File: config.mk
export PLATFORM = asap7
export DESIGN_NAME = linear_insertion_sorter
export DESIGN_NICKNAME = d
export VERILOG_FILES = /design/src/rtl/linear_insertion_sorter.sv
export SDC_FILE = /design/constraint.sdc
export NUM_CORES = 1
export LEC_CHECK = 0
export BUFFER_PORTS_ARGS = -buffer_cell BUFx4_ASAP7_75t_R
export CAP_MARGIN = 10
export CORE_MARGIN = 1
export CORE_UTILIZATION = 50
export CORNER = TC
export CTS_BUF_LIST = BUFx16f_ASAP7_75t_R
export CTS_CLUSTER_DIAMETER = 50
export DETAILED_ROUTE_END_ITERATION = 16
export PLACE_DENSITY = 0.71
export RECOVER_POWER = 100
export SLEW_MARGIN = 10
export SYNTH_ARGS = -nofsm -noshare
export SYNTH_HDL_FRONTEND = slang
export SYNTH_SLANG_ARGS = --single-unit
File: constraint.sdc
# times in ps, capacitances in fF
create_clock -name clk -period 320 [get_ports clk]
set_clock_uncertainty 5 [all_clocks]
set_input_delay 48 -clock clk [delete_from_list [all_inputs] [get_ports clk]]
set_output_delay 48 -clock clk [all_outputs]
set_load 1 [all_outputs]
File: src/rtl/linear_insertion_sorter.sv
// Streaming insertion sorter: keys are inserted in ascending order into a
// register array one per cycle during FILL, then drained smallest-first
// through a valid/ready output during DRAIN. Equal keys keep arrival order.
module linear_insertion_sorter #(
  parameter int WIDTH = 11,
  parameter int DEPTH = 8
) (
  input  logic                       clk,
  input  logic                       rst,
  input  logic [WIDTH-1:0]           in_data,
  input  logic                       in_valid,
  input  logic                       in_last,
  output logic                       in_ready,
  output logic [WIDTH-1:0]           out_data,
  output logic                       out_valid,
  output logic                       out_last,
  input  logic                       out_ready,
  output logic [$clog2(DEPTH+1)-1:0] count
);

  localparam int CW = $clog2(DEPTH+1);

  typedef enum logic {
    FILL  = 1'b0,
    DRAIN = 1'b1
  } state_t;

  state_t           state_q, state_d;
  logic [WIDTH-1:0] entry_q [DEPTH];
  logic [WIDTH-1:0] entry_d [DEPTH];
  logic [CW-1:0]    count_q, count_d;
  logic [DEPTH-1:0] le;

  // Flag every occupied slot whose key is <= the incoming key; because the
  // array is ascending these flags form a run of ones from slot 0, and the
  // length of that run is the insert position (equal keys land after).
  always_comb begin
    le = '0;
    for (int i = 0; i < DEPTH; i++) begin
      le[i] = (CW'(i) < count_q) && (entry_q[i] <= in_data);
    end
  end

  // Next-state logic: shift-up insertion while filling, shift-down pop while draining.
  always_comb begin
    state_d = state_q;
    count_d = count_q;
    for (int i = 0; i < DEPTH; i++) begin
      entry_d[i] = entry_q[i];
    end

    case (state_q)
      FILL: begin
        if (in_valid) begin
          entry_d[0] = le[0] ? entry_q[0] : in_data;
          for (int i = 1; i < DEPTH; i++) begin
            if (le[i]) begin
              entry_d[i] = entry_q[i];
            end else if (le[i-1]) begin
              entry_d[i] = in_data;
            end else begin
              entry_d[i] = entry_q[i-1];
            end
          end
          count_d = count_q + CW'(1);
          if (in_last || (count_q == CW'(DEPTH-1))) begin
            state_d = DRAIN;
          end
        end
      end
      DRAIN: begin
        if (out_ready) begin
          for (int i = 0; i < DEPTH-1; i++) begin
            entry_d[i] = entry_q[i+1];
          end
          entry_d[DEPTH-1] = '0;
          count_d = count_q - CW'(1);
          if (count_q == CW'(1)) begin
            state_d = FILL;
          end
        end
      end
      default: begin
        state_d = FILL;
      end
    endcase
  end

  // State, count and key array registers; reset discards any partial frame.
  always_ff @(posedge clk) begin
    if (rst) begin
      state_q <= FILL;
      count_q <= '0;
      for (int i = 0; i < DEPTH; i++) begin
        entry_q[i] <= '0;
      end
    end else begin
      state_q <= state_d;
      count_q <= count_d;
      for (int i = 0; i < DEPTH; i++) begin
        entry_q[i] <= entry_d[i];
      end
    end
  end

  assign in_ready  = (state_q == FILL);
  assign out_valid = (state_q == DRAIN);
  assign out_data  = entry_q[0];
  assign out_last  = (state_q == DRAIN) && (count_q == CW'(1));
  assign count     = count_q;

endmodule

==> flow_summary.yaml, run 1 <==
die:
  die_w_um: 18.6
  die-area_um2: 347
  ioPinCount: 34
  core_area_um2: 273
  dieHeight_um: 18.6
  num_rows: 61
  initial_utilization_pct: 50.6
yosys:
  synthCells: 1174
  syn_nets: 1190
  seq_area_frac_synth_pct: 19.6
  synth-main-ff-cell: "DFFHQNx1"
  netlist_area_um2: 138
  ys_ff_latch: 93
  syn_avg_cell_area_um2: 0.118
  synthDistinctLibCells: 44
  async_reset_ff_share_pct: 0
  synth_warnings: 1
setup_path:
  end_kind: "register"
  cpMaxStageDelayCell: "DFFHQNx1"
  crit_path_frequent_cell: "OR4x1"
  path_class: "reg2reg"
  max_stage_delay_ps: 58
  r2r-end: "entry_q[0][41]$_SDFFE_PP0P_"
  r2r_start: "entry_q[0][32]$_SDFFE_PP0P_"
  crit_arrival_ps: 386
  reg2reg_slack_ps: -26
  start_kind: "register"
  critPathCapture: "entry_q[0][41]$_SDFFE_PP0P_"
  crit_family: "simple AND/OR/NAND/NOR gates"
  cp_cell_sequence: "XNOR2x2 -> OR4x1 -> OR4x1 -> AND2x2 -> BUFx3 -> BUFx6f -> OR3x1 -> AO32x1 -> OA21x2"
  rr_worst_depth: 9
  cp_num_buf_inv: 2
  cp-startpoint: "entry_q[0][32]$_SDFFE_PP0P_"
  cp_max_fo: 4
  cp.depth: 9
  required_ps: 360
timing:
  slew_headroom_pct: 70.2
  fin_crit_ps: 346
  whs_ps: 31.7
  setup_tns_ps: -1265
  period_share_pct: 108
  slew_violations: 0
  grt_setup_unrepaired: "true"
  setup_ws_ps: -25.9
  clock.fmax_ghz: 2.89
  setup_viol: 78
  hold_viol_final: 0
  worst_pin_slew_ps: 95.4
power_and_ir_drop:
  power_density_nw_per_um2: 12900
  vdd_drop_max_uv: 5680
  leakagePower_nw: 162
  finalPower_mw: 2.13
layout:
  fin_util_pct: 60.6
  drive_gt1_share_pct: 49.9
  final_cell_mix: "BUFx3, INVx1, DFFHQNx1"
  design_area_um2: 165
  ff_latch_area_um2: 27.1
  n_fill_cell: 1402
  layout.cells.non_filler: 1497
  final_common_cell: "BUFx3"
  area_growth_pct: 19.8
  num_antenna_cells: 0
  finalNetCount: 1386
  multi_input_area_um2: 95.6
clock_tree:
  cts_buffers: 9
  htreeDepth: 3
  clock_sinks: 93
  clkTransAtPathRegs_ps: 17
  cts_tree: "done"
  cts_root_buf: "BUFx16f"
  hold_buffers: 0
  insertion_delay_ps: 51
  cts_buffer_depth: 2
routing:
  ant_nets: 0
  drtPass1Iterations: 4
  dr_total_vias: 12600
  drc: 0
  drt_iter0_drc: 253
  avgRoutedWirePerCell_um: 2.64
  viasPerCell: 8.44
  route.final.wire_length_um: 3950
place:
  hpwl_um: 2910
  place_area_um2: 157
  pre_cts_slack_ps: -61.9
  gp_congestion: 0.587
  io_buffers: 33
  dpl.cell_count: 1438
global_routing:
  grt_max_degree: 48
  grt_pass1_vias: 10600
  grt_util_all_layers_pct: 13.5
  grt_overflow: 0
  grt_pass1_wl_um: 5810
hold_path:
  min_path_type: "in2reg"
outcome:
  failed_checks: "negative setup slack"
  status: "finished with violations"
run:
  cap_violations: 0
-- worst min-delay path by stage --
| stage | startpoint | to | slack, ps | cells past startpoint |
|---|---|---|---|---|
| 6_report | in_last | out_valid$_SDFF_PP0_ | 32 | 4 |
| 5_1_grt | in_last | out_valid$_SDFF_PP0_ | 35 | 4 |
| 4_1_cts | in_last | out_valid$_SDFF_PP0_ | 32 | 4 |
| 3_5_place_dp | entry_q[0][3]$_SDFFE_PP0P_ | entry_q[0][3]$_SDFFE_PP0P_ | 71 | 2 |
| 3_3_place_gp | entry_q[0][3]$_SDFFE_PP0P_ | entry_q[0][3]$_SDFFE_PP0P_ | 69 | 2 |
| 2_1_floorplan | in_last | out_valid$_SDFF_PP0_ | 61 | 3 |
-- Yosys cell counts (4+ instances only) --
cell,count,area (um2)
AOI22x1,17,2.48
MAJx2,11,1.44
OAI22x1,21,3.06
AND5x1,4,0.467
OR2x2,16,1.40
AO22x1,4,0.525
OA211x2,56,6.53
NOR3x1,19,3.05
AO21x1,63,5.51
AOI21x1,16,1.87
XNOR2x2,41,6.58
XNOR2x1,7,1.22
AO221x1,18,2.62
DFFHQNx1,93,27.1
AO32x1,39,4.55
AO21x2,20,2.04
AND3x1,16,1.40
OA22x2,14,2.04
AO32x2,10,1.31
OA21x2,62,6.33
OAI21x1,51,5.95
BUFx3,22,1.92
NOR2x1,17,1.49
OR3x1,90,7.87
OR5x1,10,1.17
AND2x2,86,7.52
OR4x1,24,2.45
OA31x2,9,1.97
INVx1,106,4.64
BUFx2,86,6.27
BUFx6f,17,2.48
AOI211x1,5,0.875
NAND2x1,44,3.85
AND4x1,27,2.76
XOR2x2,14,2.25
-- per-layer routing --
metal  global-route usage, %  wire (um)  vias up
M3                      26.7       1860     1125
M1                         -          -     4644
M7                         0          5        -
M5                      3.13        127        6
M6                         0          6        2
M4                      2.66        586      122
M2                      33.1       1360     6741
-- cell type report --
cell class	instances	share of cell area, %
clock inverter	6	0.265
inverter	109	2.91
timing repair buffer	310	18.5
clock buffer	10	1.94
sequential	93	16.4
tap	122	2.15
multi-input combinational	847	57.8
-- state kept, by name (all words and copies together), names as in the netlist --
| name | count |
|---|---|
| count | 4 |
| out_valid | 1 |
| entry_q | 88 |
-- worst reg2reg max path, stage delays in order, from the launching register on --
cell and delay (ps):
DFFHQNx1 58, XNOR2x2 41, OR4x1 45, OR4x1 44, AND2x2 25, BUFx3 19
BUFx6f 16, OR3x1 28, AO32x1 32, OA21x2 25
-- what timing repair did --
item,in CTS,in global routing
gates resized for setup,34,11
cloned,15,2
pin swaps,93,40
endpoints found under the setup margin,83,88
setup buffers,16,10
-- where the power goes --
part | switching, mW | total (mW) | internal [mW] | leakage [nW]
combinational | 0.577 | 1.22 | 0.643 | 135
clock | 0.153 | 0.374 | 0.221 | 5.58
sequential | 0.0656 | 0.535 | 0.469 | 21.0
total | 0.796 | 2.13 | 1.33 | 162
-- kinds of logic after synthesis --
logic type               Yosys count  synth area share, %
AO/OA/AOI/OAI                    410                 35.3
XOR/XNOR                          62                 7.28
adder cells (fa/ha/maj)           11                 1.05
buffers and inverters            240                 12.0
flip-flops                        93                 19.6
AND/OR/NAND/NOR                  358                 24.7
Note: power is estimated with default switching activity, not from simulation.
==> inputs of run 2 (changes only) <==
--- a/config.mk
+++ b/config.mk
@@ -15,3 +15,3 @@
 export DETAILED_ROUTE_END_ITERATION = 16
-export PLACE_DENSITY = 0.71
+export PLACE_DENSITY = 0.69
 export RECOVER_POWER = 100
==> constraint.sdc (replaced) <==
# times in ps, capacitances in fF
create_clock -name clk -period 430 [get_ports clk]
set_clock_uncertainty 5 [all_clocks]
set_input_delay 86 -clock clk [delete_from_list [all_inputs] [get_ports clk]]
set_output_delay 86 -clock clk [all_outputs]
set_load 1 [all_outputs]
==> flow_summary.yaml, run 2 (synthesis gave the netlist of run 1 again) <==
die:
  num_rows: 61
  die_w_um: 18.6
  initial_utilization_pct: 50.6
  ioPinCount: 34
  die-area_um2: 347
  core_area_um2: 273
  dieHeight_um: 18.6
setup_path:
  max_stage_delay_ps: 54
  r2r-end: "entry_q[0][68]$_SDFFE_PP0P_"
  cpMaxStageDelayCell: "OR5x1"
  cp_cell_sequence: "BUFx2 -> BUFx2 -> AND2x2 -> OR5x1 -> OR4x1 -> NAND3x1 -> AND4x1 -> BUFx2 -> AND4x1 -> AO21x2"
  end_kind: "register"
  crit_path_frequent_cell: "BUFx2"
  reg2reg_slack_ps: 54
  required_ps: 458
  r2r_start: "entry_q[0][64]$_SDFFE_PP0P_"
  cp_max_fo: 11
  path_class: "in2reg"
  rr_worst_depth: 8
  start_kind: "primary input"
  crit_arrival_ps: 433
clock_tree:
  clkTransAtPathRegs_ps: 13
  cts_root_buf: "BUFx16f"
  cts_buffers: 9
  clock_sinks: 93
  htreeDepth: 3
  hold_buffers: 0
  ctsResizeCount: 0
  cts_buffer_depth: 2
  insertion_delay_ps: 51
  cts_tree: "done"
  cts_setup_buffers: 0
power_and_ir_drop:
  p_comb_share_pct: 48.3
  power_density_nw_per_um2: 9940
  switching_share_pct: 38.1
  vdd_drop_max_uv: 4300
  share_seq_of_total_power_pct: 30.7
  pwr-share-clk_pct: 21.0
  leakagePower_nw: 128
  p_int_mw: 0.892
  switchingPower_mw: 0.549
hold_path:
  min_from: "entry_q[0][1]$_SDFFE_PP0P_"
  min_path_type: "reg2reg"
  hold_depth: 2
  worstHoldEndpoint: "entry_q[0][1]$_SDFFE_PP0P_"
outcome:
  status: "complete, no violations"
timing:
  setup_ws_ps: 25.1
  worst_pin_slew_ps: 153
  slew_headroom_pct: 52.1
  whs_ps: 65.8
  setup_tns_ps: 0
  fin_crit_ps: 405
  grt_setup_unrepaired: "false"
  slew_violations: 0
  period_share_pct: 94.2
  clock.fmax_ghz: 2.47
  setup_viol: 0
  hold_viol_final: 0
routing:
  viasPerCell: 8.88
  m4_length_um: 474
  top_layer_used: "M5"
  drt_iter0_drc: 321
  dr_total_vias: 11500
  avgRoutedWirePerCell_um: 2.85
  drc: 0
  ant_nets: 0
  drtPass1Iterations: 4
  wl_m3_um: 1680
  wl_m2_um: 1410
  route.final.wire_length_um: 3690
global_routing:
  grt_pass1_vias: 9498
  grt_overflow: 0
  grt_util_all_layers_pct: 12.6
  grt_max_degree: 45
  grt_pass1_wl_um: 5430
layout:
  finalNetCount: 1181
  final_cell_mix: "INVx1, DFFHQNx1, OR3x1"
  area_growth_pct: 5.02
  final_common_cell: "INVx1"
  top_register: "entry_q"
  layout.cells.non_filler: 1291
  num_antenna_cells: 0
  drive_gt1_share_pct: 40.1
  largest_reg_flops: 88
  design_area_um2: 145
run:
  cap_violations: 0
place:
  io_buffers: 33
  hpwl_um: 2770
  gp_congestion: 0.582
  dpl.cell_count: 1276
  pre_cts_slack_ps: 3.10
  place_area_um2: 141
==> run 2: changes by cell type in the layout (fill, tap and decap cells not counted), sizes merged <==
cell / change
INV: -3
NAND2: -1
AO21: -1
AOI21: -1
OA211: -1
OAI21: -2
BUF: -197
==> run 2: area by class of cell <==
cell class | count | area, um2
Sequential cell | 93 | 27.1
Timing Repair Buffer | 111 | 11.2
Tap cell | 122 | 3.56
Inverter | 109 | 4.81
Clock inverter | 3 | 0.146
Clock buffer | 12 | 3.85
Fill cell | 1426 | 128
Multi-Input combinational cell | 841 | 94.3
==> run 2: metal layers <==
layer  vias to the layer above  GRT usage (%)
M7                           -              0
M6                           0              0
M5                           0           3.50
M4                          75           2.83
M3                         875           23.7
M2                        6290           31.5
M1                        4223              -
==> run 2: critical path: cells and delay by family <==
family                 cells  cell delay, ps
AO/OA/AOI/OAI              1              18
buffers and inverters      3             107
AND/OR/NAND/NOR            6             213
==> run 2: how the worst max path moves through the flow <==
stage	startpoint	endpoint	slack (ps)	depth (start not counted)
detailed placement	in_data[8]	entry_q[0][42]$_SDFFE_PP0P_	3	8
CTS	in_data[8]	entry_q[0][42]$_SDFFE_PP0P_	54	8
floorplan	in_data[3]	entry_q[0][53]$_SDFFE_PP0P_	49	10
global placement	in_data[8]	entry_q[0][42]$_SDFFE_PP0P_	4	8
global route	in_data[7]	entry_q[0][79]$_SDFFE_PP0P_	26	10
finish	in_data[7]	entry_q[0][79]$_SDFFE_PP0P_	25	10
==> run 2: power groups by stage <==
stage / registers [mW] / clock network [mW] / logic (mW)
floorplan: 0.420 / 0 / 0.631
global placement: 0.446 / 0 / 0.685
detailed placement: 0.447 / 0 / 0.689
CTS: 0.440 / 0.303 / 0.691
global route: 0.445 / 0.311 / 0.720
finish: 0.442 / 0.303 / 0.696
==> run 2: per-stage QoR <==
step                total power [mW]  util, %
global placement                1.13     51.8
finish                          1.44     53.1
global route                    1.48     53.1
detailed placement              1.14     51.8
CTS                             1.43     53.3
floorplan                       1.05        -
